File: src/rtl/fetch_ctrl.sv
// Instruction-fetch sequencer: owns the PC, runs the imem req/ack handshake,
// hands words to decode and applies branch redirects resolved in execute.
//
// state | meaning
// IDLE  | first cycle after reset
// REQ   | request outstanding at pc
// HOLD  | fetched word presented to decode
// DRAIN | redirected while a request was in flight; wait for its ack
// HALT  | misaligned target seen; stopped until reset

`ifndef BRANCH_BASE_RS1
`define BRANCH_BASE_RS1 1'b1
`endif
`ifndef BRANCH_BASE_PC
`define BRANCH_BASE_PC 1'b0
`endif

module fetch_ctrl #(
    parameter logic [31:0] RESET_PC = 32'h0000_0000
) (
    input  logic        clk,
    input  logic        rst,
    output logic        imem_req,
    output logic [31:0] imem_addr,
    input  logic        imem_ack,
    input  logic [31:0] imem_rdata,
    output logic        instr_valid,
    output logic [31:0] instr,
    output logic [31:0] instr_pc,
    input  logic        instr_ready,
    input  logic        ex_valid,
    input  logic        branch_en,
    input  logic        branch_cond,
    input  logic        branch_base_sel,
    input  logic        branch_taken,
    input  logic [31:0] ex_pc,
    input  logic [31:0] rs1_data,
    input  logic [31:0] imm,
    output logic        flush,
    output logic        misalign
);

    localparam logic [2:0] IDLE  = 3'd0;
    localparam logic [2:0] REQ   = 3'd1;
    localparam logic [2:0] HOLD  = 3'd2;
    localparam logic [2:0] DRAIN = 3'd3;
    localparam logic [2:0] HALT  = 3'd4;

    logic [2:0]  state, state_nxt;
    logic [31:0] pc, pc_nxt;
    logic [31:0] instr_nxt, instr_pc_nxt;
    logic [31:0] base, target_raw, target;
    logic        sel_rs1, resolve, redirect, bad_target;

    assign sel_rs1    = (branch_base_sel == `BRANCH_BASE_RS1);
    assign base       = sel_rs1 ? rs1_data : ex_pc;
    assign target_raw = base + imm;
    // JALR clears bit 0 of the sum before the alignment check
    assign target     = {target_raw[31:1], target_raw[0] & ~sel_rs1};
    assign resolve    = ex_valid & branch_en & (~branch_cond | branch_taken);
    assign redirect   = resolve & ~target[1] & (state != HALT);
    assign bad_target = resolve &  target[1] & (state != HALT);

    always_comb begin
        state_nxt    = state;
        pc_nxt       = pc;
        instr_nxt    = instr;
        instr_pc_nxt = instr_pc;
        case (state)
            IDLE: begin
                state_nxt = REQ;
                if (redirect) pc_nxt = target;
            end
            REQ: begin
                if (redirect) begin
                    pc_nxt    = target;
                    state_nxt = imem_ack ? REQ : DRAIN;
                end else if (imem_ack) begin
                    instr_nxt    = imem_rdata;
                    instr_pc_nxt = pc;
                    pc_nxt       = pc + 32'd4;
                    state_nxt    = HOLD;
                end
            end
            HOLD: begin
                if (redirect) begin
                    pc_nxt    = target;
                    state_nxt = REQ;
                end else if (instr_ready) begin
                    state_nxt = REQ;
                end
            end
            DRAIN: begin
                if (redirect) pc_nxt = target;
                else if (imem_ack) state_nxt = REQ;
            end
            default: state_nxt = HALT;
        endcase
        if (bad_target) state_nxt = HALT;
    end

    always_ff @(posedge clk) begin
        if (rst) begin
            state       <= IDLE;
            pc          <= RESET_PC;
            imem_req    <= 1'b0;
            imem_addr   <= RESET_PC;
            instr_valid <= 1'b0;
            instr       <= 32'd0;
            instr_pc    <= 32'd0;
            flush       <= 1'b0;
            misalign    <= 1'b0;
        end else begin
            state       <= state_nxt;
            pc          <= pc_nxt;
            imem_req    <= (state_nxt == REQ) || (state_nxt == DRAIN);
            // DRAIN keeps the stale address until the in-flight ack returns
            if (state_nxt == REQ) imem_addr <= pc_nxt;
            instr_valid <= (state_nxt == HOLD);
            instr       <= instr_nxt;
            instr_pc    <= instr_pc_nxt;
            flush       <= redirect;
            misalign    <= misalign | bad_target;
        end
    end

endmodule

File: config.mk
export PLATFORM = ihp-sg13g2
export DESIGN_NAME = fetch_ctrl
export DESIGN_NICKNAME = d
export VERILOG_FILES = /design/src/rtl/fetch_ctrl.sv
export SDC_FILE = /design/constraint.sdc
export NUM_CORES = 1
export LEC_CHECK = 0
export BUFFER_PORTS_ARGS = -buffer_cell sg13g2_buf_4
export CAP_MARGIN = 25
export CELL_PAD_IN_SITES_DETAIL_PLACEMENT = 1
export CELL_PAD_IN_SITES_GLOBAL_PLACEMENT = 2
export CORE_ASPECT_RATIO = 1.5
export CORE_UTILIZATION = 34
export CTS_CLUSTER_SIZE = 6
export DETAILED_ROUTE_END_ITERATION = 8
export PLACE_DENSITY_LB_ADDON = 0.1
export SKIP_CTS_REPAIR_TIMING = 1
export SLEW_MARGIN = 10
export SYNTH_ARGS = -nofsm -noshare
export SYNTH_HDL_FRONTEND = slang
export SYNTH_SLANG_ARGS = --single-unit
File: constraint.sdc
create_clock -name clk -period 2.7 [get_ports clk]
set_clock_uncertainty 0.15 [all_clocks]
set_input_delay 0.135 -clock clk [delete_from_list [all_inputs] [get_ports clk]]
set_output_delay 0.135 -clock clk [all_outputs]
set_load 0.02 [all_outputs]
# ---- After elaboration in Yosys (flattened, before gate mapping)
# Index checks and enable logic that the tools add are counted.
dict set report op_classes {
  add_sub_neg 2
  n_eq_ne 7
  n_mux 14
  bitwise 13
  reduce_logical 4
}
# operator n
set ops {}
lappend ops {{$mux 32} 4}
lappend ops {{$pmux 32 s2} 1}
lappend ops {{$add 32x3->32 const B} 1}
lappend ops {{$add 32x32->32} 1}
lappend ops {{$mux 3} 7}
lappend ops {{$eq 3x2->1 const B} 4}
lappend ops {{$pmux 3 s4} 1}
lappend ops {{$and 1x1->1} 7}
lappend ops {{$eq 3x1->1 const B} 2}
lappend ops {{$not 1->1} 4}
lappend ops {{$logic_not 3->1} 1}
lappend ops {{$ne 3x3->1 const B} 1}
lappend ops {{$reduce_and 3->1} 1}
lappend ops {{$reduce_or 3->1} 1}
lappend ops {{$mux 2} 1}
lappend ops {{$or 1x1->1} 2}
lappend ops {{$logic_or 1x1->1} 1}
dict set report word_totals {
  ff_bits 135
  in_bits 137
  output_inout_bits 100
  wordCells 49
}

# ---- Depth between registers and ports, before layout
# Gate-level depths: netlist (run 1).
dict set report depth {
  word_depth 10
  depth_mapped 17
  depth_no_buf 12
}

# ---- Worst setup path before layout (run 1)
# Ideal clock, no wire load.
dict set report synth_timing {
  path_kind {register to register}
  startpoint {register state[0]}
  endpoint {register imem_addr[30]}
  setup_time_ps 132
  arrival_time_ps 2071
  required_time_ps 2418
  path_slack_ps 347
  path_stages_with_launch 17
  n_path_buf 4
  synth_period_minus_slack_ps 2353
  path_cell_list {dfrbpq_1 -> nand3b_1 -> buf_2 -> or3_1 -> buf_4 -> or3_1 -> nor4_2 -> and4_1 -> buf_2 -> and4_1 -> buf_2 -> nand4_1 -> a21oi_1 -> nor2_1 -> nor4_2 -> nand2_1 -> o21ai_1}
}
dict set report synth_via {
  elab_chain_cells 6
  word_cells_on_any_way 20
  classes_between {5 x eq/ne; 11 x mux; 2 x bitwise; 2 x reduce/logical}
}
# item line_no
set synth_rtl {}
lappend synth_rtl {{start, declared} 49} ;# logic [2:0] state, state_nxt;
lappend synth_rtl {{start signal, assigned} 114} ;# state <= state_nxt;
lappend synth_rtl {{$ne 3x3->1} {61, 62}}
lappend synth_rtl {{$and 1x1->1} 61} ;# assign redirect = resolve & ~target[1] & (state != HALT);
lappend synth_rtl {{$mux 3 (on tied branches)} {94, 75, 86}}
lappend synth_rtl {{$pmux 3 s4} 69} ;# case (state)
lappend synth_rtl {{$mux 3} 99} ;# if (bad_target) state_nxt = HALT;
lappend synth_rtl {{$eq 3x1->1} 118} ;# if (state_nxt == REQ) imem_addr <= pc_nxt;
lappend synth_rtl {{end signal, assigned} 118}
lappend synth_rtl {{end, declared} 24} ;# output logic [31:0] imem_addr,
# Parallel ways exist; a longest one is shown, timed or not.
# A chain may end at the register's enable or synchronous reset.

# ---- Final worst setup path (run 1)
dict set report layout_timing {
  startpoint {register state[1]}
  endpoint {register imem_addr[30]}
}
# Same word-level chain as after synthesis.

==> metrics.md, run 1 <==
| Metric | Value |
|---|---|
| PortBufs | `236` |
| Final WL | `41.38 mm` |
| Startpoint Class | `register` |
| Post-route ant nets | `0` |
| Pin count of the biggest net entering global routing | `17` |
| Status | `finished with violations` |
| Average vias per placed instance | `5.453` |
| Post-synth top area share | `40.86%` |
| Max Cap Viol | `0` |
| Failing checks | `max-fanout violations` |
| HPWL Detailed | `34.10 mm` |
| Clock slew at reported path FFs | `0.02 ns` |
| I/O pin total | `237` |
| Critical path class | `reg2reg` |
| Clock Latency Late Sink | `0.37 ns` |
| Die H | `301.2 um` |
| Synth top cells by count | `nand2_1, a21oi_1, dfrbpq_1, nor2_1, o21ai_1` |
| Final hold vios | `0` |
| Synth Flop Type | `dfrbpq_1` |
| Final GP Congestion | `0.5547` |
| Wire length of the first global-routing pass | `63.12 mm` |
| Remaining DRCs | `0` |
| Vias in the first global route | `9459` |
| Cts bufs inserted | `49` |
| Clock root buffer | `buf_8` |
| Die width | `212.5 um` |
| Slew Limit Fails | `0` |
| Min cycle time layout | `2.484 ns` |
| Grt total ovfl | `0` |
| Via count | `8735` |
| Starting DRC count in detailed routing | `359` |
| Setup TNS | `0 ns` |
| CP arrival | `2.57 ns` |
| Std-Cell Rows | `70` |
| DR pass1 iterations | `4` |
| Critical-path maximum fanout | `6` |
| Ys Warns | `1` |
| Crit end category | `register` |
| Part of the Yosys area used for sequential elements | `40.86%` |
| Final #Nets | `1735` |
| Crit share post-route | `92.00%` |
| CORE AREA | `0.04687 sq mm` |
| LEAKAGE | `1527 nW` |
| RSZ-0062 raised after global routing | `false` |
| CTS sink count | `134` |
| Maximum vdd ir drop | `0.004061 V` |
| Power density over the cells | `285.8 mW/mm^2` |
| Max Fclk | `402.6 MHz` |
| Synth unique cells | `40` |
| Fraction of layout cells with a size suffix above 1 | `20.16%` |
| Cells after Synth | `1122` |
| CTS tree | `done` |
| Metal4 WL | `313 um` |
| Syn_area_per_cell | `14.32 sq um` |
| Tapcells | `0` |
| Cell accounting for the most synthesized area | `dfrbpq_1` |
| Final setup viols | `0` |
| Data required, critical path | `2.78 ns` |
| ANT cells | `0` |
| Total GRT Usage | `8.514%` |
| Max Buffers Root-to-Sink | `3` |
| Area grow syn2layout | `40.14%` |
| Max-fanout violation count | `1` |
| Rel. slew slack | `87.76%` |
| Worst slew pin tran | `0.3069 ns` |
| Hold_ws | `0.009032 ns` |
| Count leader, synth | `nand2_1` |
| Hold Crit Class | `in2reg` |
| Metal3 wire len | `19.68 mm` |
| Initial antenna violation count | `0` |
| Die ar. | `0.06401 sq mm` |
| Yosys reg bits | `134` |
| Top area cells in the synthesized netlist | `dfrbpq_1, nand2_1, a21oi_1` |
| Metal2 WL | `21.37 mm` |
| Starting density of the core | `34.28%` |
| CTS H-Tree Depth | `5` |
| Synth Cell Area | `0.01607 sq mm` |
| WL per Instance | `25.83 um` |
| Fill cell count | `3315` |
[layer usage]
metal	track usage, %	part of all wire [%]	vias to the layer above
Metal3	14.57	48	48
Metal2	19.88	52	3936
Metal5	0	0.017	-
Metal4	0.09662	0.76	2
Metal1	-	-	4749
[cell usage in the layout (no fill, tap or decap), types with 3 or more instances in the layout]
cell type | netlist | layout
a21o_1 | 17 | 17
a21oi_1 | 148 | 148
a21oi_2 | 3 | 3
a221oi_1 | 12 | 12
a22oi_1 | 17 | 17
and2_1 | 27 | 27
and3_1 | 5 | 5
and4_1 | 3 | 3
buf_1 | 66 | 98
buf_16 | 3 | 16
buf_2 | 8 | 8
buf_4 | 7 | 236
buf_8 | 7 | 36
dfrbpq_1 | 134 | 134
dlygate4sd3_1 | 0 | 38
inv_1 | 29 | 35
mux2_1 | 32 | 32
mux2_2 | 6 | 6
nand2_1 | 206 | 206
nand2b_1 | 12 | 12
nand3_1 | 34 | 34
nand3b_1 | 4 | 4
nand4_1 | 12 | 12
nor2_1 | 90 | 90
nor2b_1 | 17 | 17
nor3_1 | 42 | 42
nor3_2 | 5 | 5
nor4_1 | 10 | 10
nor4_2 | 5 | 5
o21ai_1 | 73 | 73
or2_1 | 18 | 18
or3_1 | 11 | 11
tiehi | 1 | 134
xnor2_1 | 38 | 38
xor2_1 | 12 | 12
[path summary, 6_finish.rpt]
check	startpoint	endpoint	slack, ns	depth (start not counted)
worst max-delay path	state[1]	imem_addr[30]	0.22	12
worst min-delay path	instr_ready	instr_valid	0.009	5
worst max register to register	state[1]	imem_addr[30]	0.22	12
worst min register to register	imem_addr[29]	imem_addr[29]	0.14	2
[per-stage QoR]
step / worst slack, ns / cells / cell area (sq um) / total power, mW / util [%]
5_1_grt: 0.02346 / 1602 / 22510 / 6.701 / 48.04
4_1_cts: 0.1574 / 1564 / 21890 / 6.454 / 46.72
3_3_place_gp: 0.08660 / 1509 / 20360 / 3.935 / 43.44
6_report: 0.2160 / 1602 / 22510 / 6.434 / 48.04
3_5_place_dp: 0.03588 / 1509 / 20360 / 3.948 / 43.44
2_1_floorplan: 0.3468 / 1255 / 17030 / 3.528 / -
[logic make-up after synthesis]
group           share of synthesized area [%]
simple gates                            26.90
flops                                   40.86
mux                                     4.359
other cells                           0.04517
buf+inv                                 6.991
compound gates                          16.33
xor+xnor                                4.517
[worst max-delay path, cell delays in order (launching register included)]
cell and delay, ns:
dfrbpq_1 0.21, nand3b_1 0.14, or3_1 0.26, or3_1 0.21
nor4_2 0.17, and4_1 0.27, and4_1 0.25, nand4_1 0.17
a21oi_1 0.12, nor2_1 0.06, nor4_2 0.14, nand2_1 0.11
o21ai_1 0.09
[power breakdown]
part	switching [mW]	internal (mW)	total (mW)
Sequential	0.0551	2.85	2.90
Clock	0.723	1.76	2.48
Combinational	0.568	0.481	1.05
Total	1.35	5.09	6.43
[area by class of cell]
class                           instances  area, sq um  share of cell area (%)
Multi-Input combinational cell        866         8372                   37.18
Sequential cell                       134         6565                   29.16
Clock inverter                          6        32.66                  0.1451
Timing Repair Buffer                  383         4901                   21.77
Inverter                               30        168.7                  0.7495
Clock buffer                           49         1504                   6.681
Tie cell                              134        972.5                   4.319
[registers in the layout, summed over array words and instances (netlist names)]
signal,cells
flush,1
state,3
imem_addr,32
pc,32
misalign,1
instr,32
instr_pc,32
instr_valid,1
(Power assumes the default switching activity.)
==> run 2: changes to the inputs <==
Settings changed: CAP_MARGIN 25 to 20, CORE_MARGIN from default to 25.
==> run 2 against run 1 <==
Utilization increased by 0.20 points. The run ends with negative hold slack, max-fanout violations unresolved. Die area is 12% higher. Non-clock buffer count shrank 1. Maximum frequency hardly changed. Sequential share of layout area about the same. Worst setup slack got worse by 0.0023 ns. Design area grew 0.14%. Largest power group unchanged. Via count hardly changed. Critical path depth did not move. Routed wire length rose by 4.7%.
==> metrics.md, run 2 (same netlist as run 1, synthesis figures left out) <==
| Metric | Value |
|---|---|
| R2R Path Start | `pc[6]` |
| I/O pin total | `237 (unchanged)` |
| Crit-path cells | `nand4_1 > or3_1 > or3_1 > nor4_2 > and4_1 > and4_1 > nand4_1 > a21oi_1 > nor2_1 > nor4_2 > nand2_1 > o21ai_1` |
| RSZ-0062 raised after global routing | `false` |
| Setup TNS | `0 ns (unchanged)` |
| Fraction of layout cells with a size suffix above 1 | `20.99% (+0.82 points)` |
| Final WL | `43.31 mm (+4.7%)` |
| Reg area | `0.006565 sq mm (unchanged)` |
| Average vias per placed instance | `5.457 (about the same)` |
| Clock Latency Late Sink | `0.37 ns (about the same)` |
| Max incr delay on CP | `0.28 ns (about the same)` |
| Clock root buffer | `buf_8` |
| Starting density of the core | `34.38% (+0.093 points)` |
| Reg2Reg Depth | `12 (unchanged)` |
| Crit share post-route | `92.09% (about the same)` |
| CTS H-Tree Depth | `5 (unchanged)` |
| Pin count of the biggest net entering global routing | `17 (unchanged)` |
| Via count | `8737 (+0.023%)` |
| Cts bufs inserted | `49 (unchanged)` |
| WHS Endpoint | `state[1]` |
| Total GRT Usage | `7.971% (-0.54 points)` |
| Post-route ant nets | `0 (unchanged)` |
| HPWL Detailed | `35.72 mm (+4.7%)` |
| Max Fclk | `402.2 MHz (about the same)` |
| Crit end category | `register` |
| Initial antenna violation count | `0 (unchanged)` |
| Max Buffers Root-to-Sink | `3 (unchanged)` |
| Wire length of the first global-routing pass | `65.61 mm (+3.9%)` |
| Die ar. | `0.07194 sq mm (+12%)` |
| Slew Limit Fails | `0 (unchanged)` |
| Hold Crit Class | `in2reg` |
| Die width | `227.5 um (+7.1%)` |
| Final GP Congestion | `0.5658 (+2.0%)` |
| Die H | `316.2 um (+5.0%)` |
| Status | `finished with violations` |
| Clock slew at reported path FFs | `0.03 ns (about the same)` |
| Area used by multi-input combinational logic | `0.008372 sq mm (unchanged)` |
| Vias in the first global route | `9590 (+1.4%)` |
| R2R Path End | `imem_addr[30]` |
| Remaining DRCs | `0 (unchanged)` |
| Most frequent cells in the layout | `buf_4, nand2_1, a21oi_1` |
| CTS sink count | `134 (unchanged)` |
| Worst slew pin tran | `0.2969 ns (-0.009977 ns)` |
| Area grow syn2layout | `40.34%` |
| Starting DRC count in detailed routing | `320 (-11%)` |
| Fill cell count | `3307 (-0.24%)` |
| Worst Path Buf+Inv | `0 (unchanged)` |
| Crit-path leading delay family | `simple AND/OR/NAND/NOR gates` |
| Hold_ws | `-0.001613 ns (-0.01064 ns)` |
| ANT cells | `0 (unchanged)` |
| Final #Nets | `1734 (-0.058%)` |
| DR pass1 iterations | `4 (unchanged)` |
| Min cycle time layout | `2.486 ns (+0.002345 ns)` |
| PortBufs | `236 (unchanged)` |
| Std-Cell Rows | `70 (unchanged)` |
| Final Non-Filler Cells | `1601 (-0.062%)` |
| Worst Hold Depth | `5 (unchanged)` |
| Min-delay src | `imem_ack` |
| Data required, critical path | `2.79 ns (about the same)` |
| CP arrival | `2.57 ns (about the same)` |
| Leading cell type in the layout, fill and taps excluded | `buf_4` |
| Slowest cell on crit path | `and4_1` |
| Final setup viols | `0 (unchanged)` |
| Startpoint Class | `register` |
| Failing checks | `negative hold slack, max-fanout violations` |
| Max Cap Viol | `0 (unchanged)` |
| Cell Count Post-Placement | `1509 (unchanged)` |
| Max-fanout violation count | `1 (unchanged)` |
| WL per Instance | `27.05 um (+4.7%)` |
| Rel. slew slack | `88.16% (+0.40 points)` |
| Reg2Reg Setup Slack | `0.21 ns (about the same)` |
| Critical-path maximum fanout | `5 (-1)` |
| CTS tree | `done` |
| Power density over the cells | `286.4 mW/mm^2 (+0.21%)` |
| Final hold vios | `1 (+1)` |
| Grt total ovfl | `0 (unchanged)` |
| Maximum vdd ir drop | `0.004877 V (+20%)` |
| Tapcells | `0 (unchanged)` |
| CORE AREA | `0.04674 sq mm (-0.27%)` |
| LEAKAGE | `1525 nW (about the same)` |
| Critical path class | `reg2reg` |
==> run 2: changes by cell type in the layout (fill, tap and decap cells not counted) <==
cell           delta
dlygate4sd3_1     -1
buf_8             +1
buf_2            +10
buf_4             +2
buf_1            -13
==> run 2: layout make-up <==
cell class	instances	share of cell area, %
Sequential cell	134	29.11
Inverter	30	0.7484
Tie cell	134	4.313
Timing Repair Buffer	382	21.88
Clock inverter	6	0.1448
Clock buffer	49	6.671
Multi-Input combinational cell	866	37.13
==> run 2: stage by stage <==
step | worst slack (ns) | util, % | hold slack (ns) | area (sq um) | total power [mW]
CTS | 0.2041 | 46.95 | -0.2415 | 21940 | 6.467
floorplan | 0.3468 | - | 0.09076 | 17030 | 3.528
detailed placement | 0.08851 | 43.66 | 0.1356 | 20410 | 3.947
global placement | 0.1616 | 43.66 | 0.1308 | 20410 | 3.933
global route | 0.02154 | 48.24 | 0.001443 | 22550 | 6.730
finish | 0.2137 | 48.24 | -0.001613 | 22550 | 6.457
==> run 2: worst max path at each step <==
stage	slack, ns	cells after the start	from	to
2_1_floorplan	0.35	16	state[0]	imem_addr[30]
3_3_place_gp	0.16	16	branch_base_sel	imem_addr[29]
3_5_place_dp	0.09	16	branch_base_sel	imem_addr[29]
4_1_cts	0.20	12	state[1]	imem_addr[30]
5_1_grt	0.02	12	pc[6]	imem_addr[30]
6_report	0.21	12	pc[6]	imem_addr[30]
==> run 2: metal layers <==
| layer | part of all wire [%] | GRT usage, % | vias to the layer above | wire [um] |
|---|---|---|---|---|
| Metal2 | 51 | 18.62 | 3936 | 22190 |
| Metal1 | - | - | 4753 | - |
| Metal4 | 0.59 | 0 | 0 | 255 |
| Metal5 | 0 | 0 | - | 0 |
| Metal3 | 48 | 13.73 | 48 | 20860 |
==> run 2: report_power, final <==
part / switching [mW] / internal [mW]
clock network: 0.746 / 1.76
registers: 0.0548 / 2.85
logic: 0.572 / 0.476
total: 1.37 / 5.08
==> run 2: tightest hold or removal path, cell delays in order <==
cell	delay [ns]
buf_4	0.07
a21oi_1	0.06
nand2_1	0.04
a21oi_1	0.09
and2_1	0.08
==> run 3: changes to the inputs <==
Settings changed: PLACE_DENSITY from default to 0.81, PLACE_DENSITY_LB_ADDON 0.1 to default.
==> run 3 against run 2 <==
Sequential power about the same. Critical path depth is the same. The flow still finishes with violations (negative hold slack, max-fanout violations). Worst setup slack better by 0.010 ns. Clock power hardly changed. Combinational power about the same. Routed wire length increased by 1.8%. Power up 0.47%. Sequential share of layout area is 0.17 points lower. Final cell count rose by 0.44%. Design area grew 0.58%. Clock-buffer cell count unchanged.
==> metrics.md, run 3 (same netlist as run 1, synthesis figures left out) <==
| Metric | Value |
|---|---|
| Status | `finished with violations` |
| Failing checks | `negative hold slack, max-fanout violations` |
| Crit-path cells | `nand3b_1 > or3_2 > or3_1 > nor4_2 > and4_2 > and4_1 > nand4_1 > a21oi_1 > nor2_1 > nor4_2 > nand2_1 > o21ai_1` |
| Clock Latency Late Sink | `0.37 ns (about the same)` |
| HPWL Detailed | `35.59 mm (-0.37%)` |
| Most frequent cells in the layout | `buf_4, nand2_1, a21oi_1` |
| Part of the power in registers | `44.7% (-0.2 points)` |
| CTS H-Tree Depth | `5 (unchanged)` |
| Max Buffers Root-to-Sink | `3 (unchanged)` |
| Critical-path maximum fanout | `6 (+1)` |
| Max-fanout violation count | `1 (unchanged)` |
| R2R Path Start | `state[0]` |
| Crit share post-route | `91.70% (-0.38 points)` |
| Min-delay src | `imem_ack` |
| Final WL | `44.10 mm (+1.8%)` |
| Remaining DRCs | `0 (unchanged)` |
| CORE AREA | `0.04674 sq mm (unchanged)` |
| Slew Limit Fails | `0 (unchanged)` |
| Starting DRC count in detailed routing | `361 (+13%)` |
| Vias in the first global route | `9357 (-2.4%)` |
| CTS sink count | `134 (unchanged)` |
| Grt total ovfl | `0 (unchanged)` |
| WHS Endpoint | `state[1]` |
| Setup TNS | `0 ns (unchanged)` |
| Reg2Reg Setup Slack | `0.22 ns (about the same)` |
| Worst slew pin tran | `0.2536 ns (-0.04323 ns)` |
| Worst Hold Depth | `5 (unchanged)` |
| Wire length of the first global-routing pass | `65.05 mm (-0.84%)` |
| CTS tree | `done` |
| WL per Instance | `27.43 um (+1.4%)` |
| Die width | `227.5 um (unchanged)` |
| Die ar. | `0.07194 sq mm (unchanged)` |
| Max Fclk | `403.9 MHz (+0.42%)` |
| Clock root buffer | `buf_8` |
| Final #Nets | `1741 (+0.40%)` |
| Starting density of the core | `34.38% (unchanged)` |
| Slowest cell on crit path | `and4_2` |
| Cts bufs inserted | `49 (unchanged)` |
| Leading cell type in the layout, fill and taps excluded | `buf_4` |
| Hold Crit Class | `in2reg` |
| Fraction of layout cells with a size suffix above 1 | `20.40% (-0.59 points)` |
| Maximum vdd ir drop | `0.005464 V (+12%)` |
| Max incr delay on CP | `0.27 ns (about the same)` |
| Std-Cell Rows | `70 (unchanged)` |
| Final hold vios | `1 (unchanged)` |
| Post-route ant nets | `0 (unchanged)` |
| Average vias per placed instance | `5.461 (about the same)` |
| Reg2Reg Depth | `12 (unchanged)` |
| Final setup viols | `0 (unchanged)` |
| R2R Path End | `imem_addr[30]` |
| Tapcells | `0 (unchanged)` |
| Pin count of the biggest net entering global routing | `17 (unchanged)` |
| Clock network fraction of design power | `38.9% (about the same)` |
| Via count | `8782 (+0.52%)` |
| Rel. slew slack | `89.88% (+1.7 points)` |
| Die H | `316.2 um (unchanged)` |
| Data required, critical path | `2.79 ns (about the same)` |
| Total GRT Usage | `7.873% (-0.098 points)` |
| CP arrival | `2.57 ns (about the same)` |
| Min cycle time layout | `2.476 ns (-0.01038 ns)` |
| PortBufs | `236 (unchanged)` |
| Clock slew at reported path FFs | `0.03 ns (about the same)` |
| Power density over the cells | `286.1 mW/mm^2 (-0.11%)` |
| Internal power | `5.092 mW (+0.19%)` |
| ANT cells | `0 (unchanged)` |
| Critical path class | `reg2reg` |
| Area grow syn2layout | `41.15%` |
| Cell Count Post-Placement | `1505 (-0.27%)` |
| Net Sw Power | `1.393 mW (+1.5%)` |
| DR pass1 iterations | `4 (unchanged)` |
| RSZ-0062 raised after global routing | `false` |
| Max Cap Viol | `0 (unchanged)` |
| Crit end category | `register` |
| Switching Fraction | `21.48% (+0.21 points)` |
| LEAKAGE | `1519 nW (-0.38%)` |
| Initial antenna violation count | `0 (unchanged)` |
| Comb pwr share | `16.3% (about the same)` |
| Final GP Congestion | `0.5501 (-2.8%)` |
| Startpoint Class | `register` |
| I/O pin total | `237 (unchanged)` |
| Most used cell, CP | `nor4_2` |
| Final Non-Filler Cells | `1608 (+0.44%)` |
| Hold_ws | `-0.004662 ns (-0.003049 ns)` |
## run 3: cell count changes in the layout (fill, tap and decap cells not counted), sizes merged
| cell | delta |
|---|---|
| dlygate4sd3 | +11 |
| buf | -4 |
## run 3: critical path: cells and delay by family, from the launching register on
kind | cells | cell delay [ns]
compound gates | 2 | 0.21
flops | 1 | 0.22
simple gates | 10 | 1.76
## run 3: stage by stage
step	power, mW	util (%)	worst slack [ns]	cell area (sq um)	hold slack, ns
after floorplan	3.528	-	0.3468	17030	0.09076
after global placement	3.935	43.55	0.03461	20350	0.1351
after detailed placement	3.947	43.55	0.003080	20350	0.1401
after CTS	6.491	46.84	0.1414	21890	-0.2433
after global routing	6.761	48.52	0.02817	22680	0.001796
final	6.487	48.52	0.2240	22680	-0.004662
## run 3: worst max-delay path by stage
| stage | startpoint | end | slack, ns | depth (start not counted) |
|---|---|---|---|---|
| 2_1_floorplan | state[0] | imem_addr[30] | 0.35 | 16 |
| 3_3_place_gp | branch_base_sel | imem_addr[29] | 0.03 | 17 |
| 3_5_place_dp | branch_base_sel | imem_addr[29] | 0.003 | 17 |
| 4_1_cts | state[0] | imem_addr[30] | 0.14 | 12 |
| 5_1_grt | state[0] | imem_addr[30] | 0.03 | 12 |
| 6_report | state[0] | imem_addr[30] | 0.22 | 12 |
## run 3: layout make-up
type / count / area [sq um]
fillers: 3281 / 24060
multi-input cells: 866 / 8375
flip-flops and latches: 134 / 6565
repair buffers: 389 / 5060
clock buffers: 49 / 1504
tie cells: 134 / 972.5
inverters: 30 / 168.7
clock inverters: 6 / 32.66
## run 3: power by group through the flow
stage | combinational (mW) | sequential (mW) | clock [mW]
final | 1.06 | 2.90 | 2.53
after global routing | 1.18 | 2.91 | 2.67
after CTS | 1.03 | 2.90 | 2.56
after detailed placement | 1.02 | 2.92 | 0
after global placement | 1.01 | 2.92 | 0
after floorplan | 0.582 | 2.95 | 0
## run 3: per-layer routing
layer   GRT usage, %  part of all wire, %  wire length, um
Metal5             0                    0                0
Metal3         13.41                   47            20800
Metal4        0.1838                  1.1              501
Metal2         18.40                   52            22800
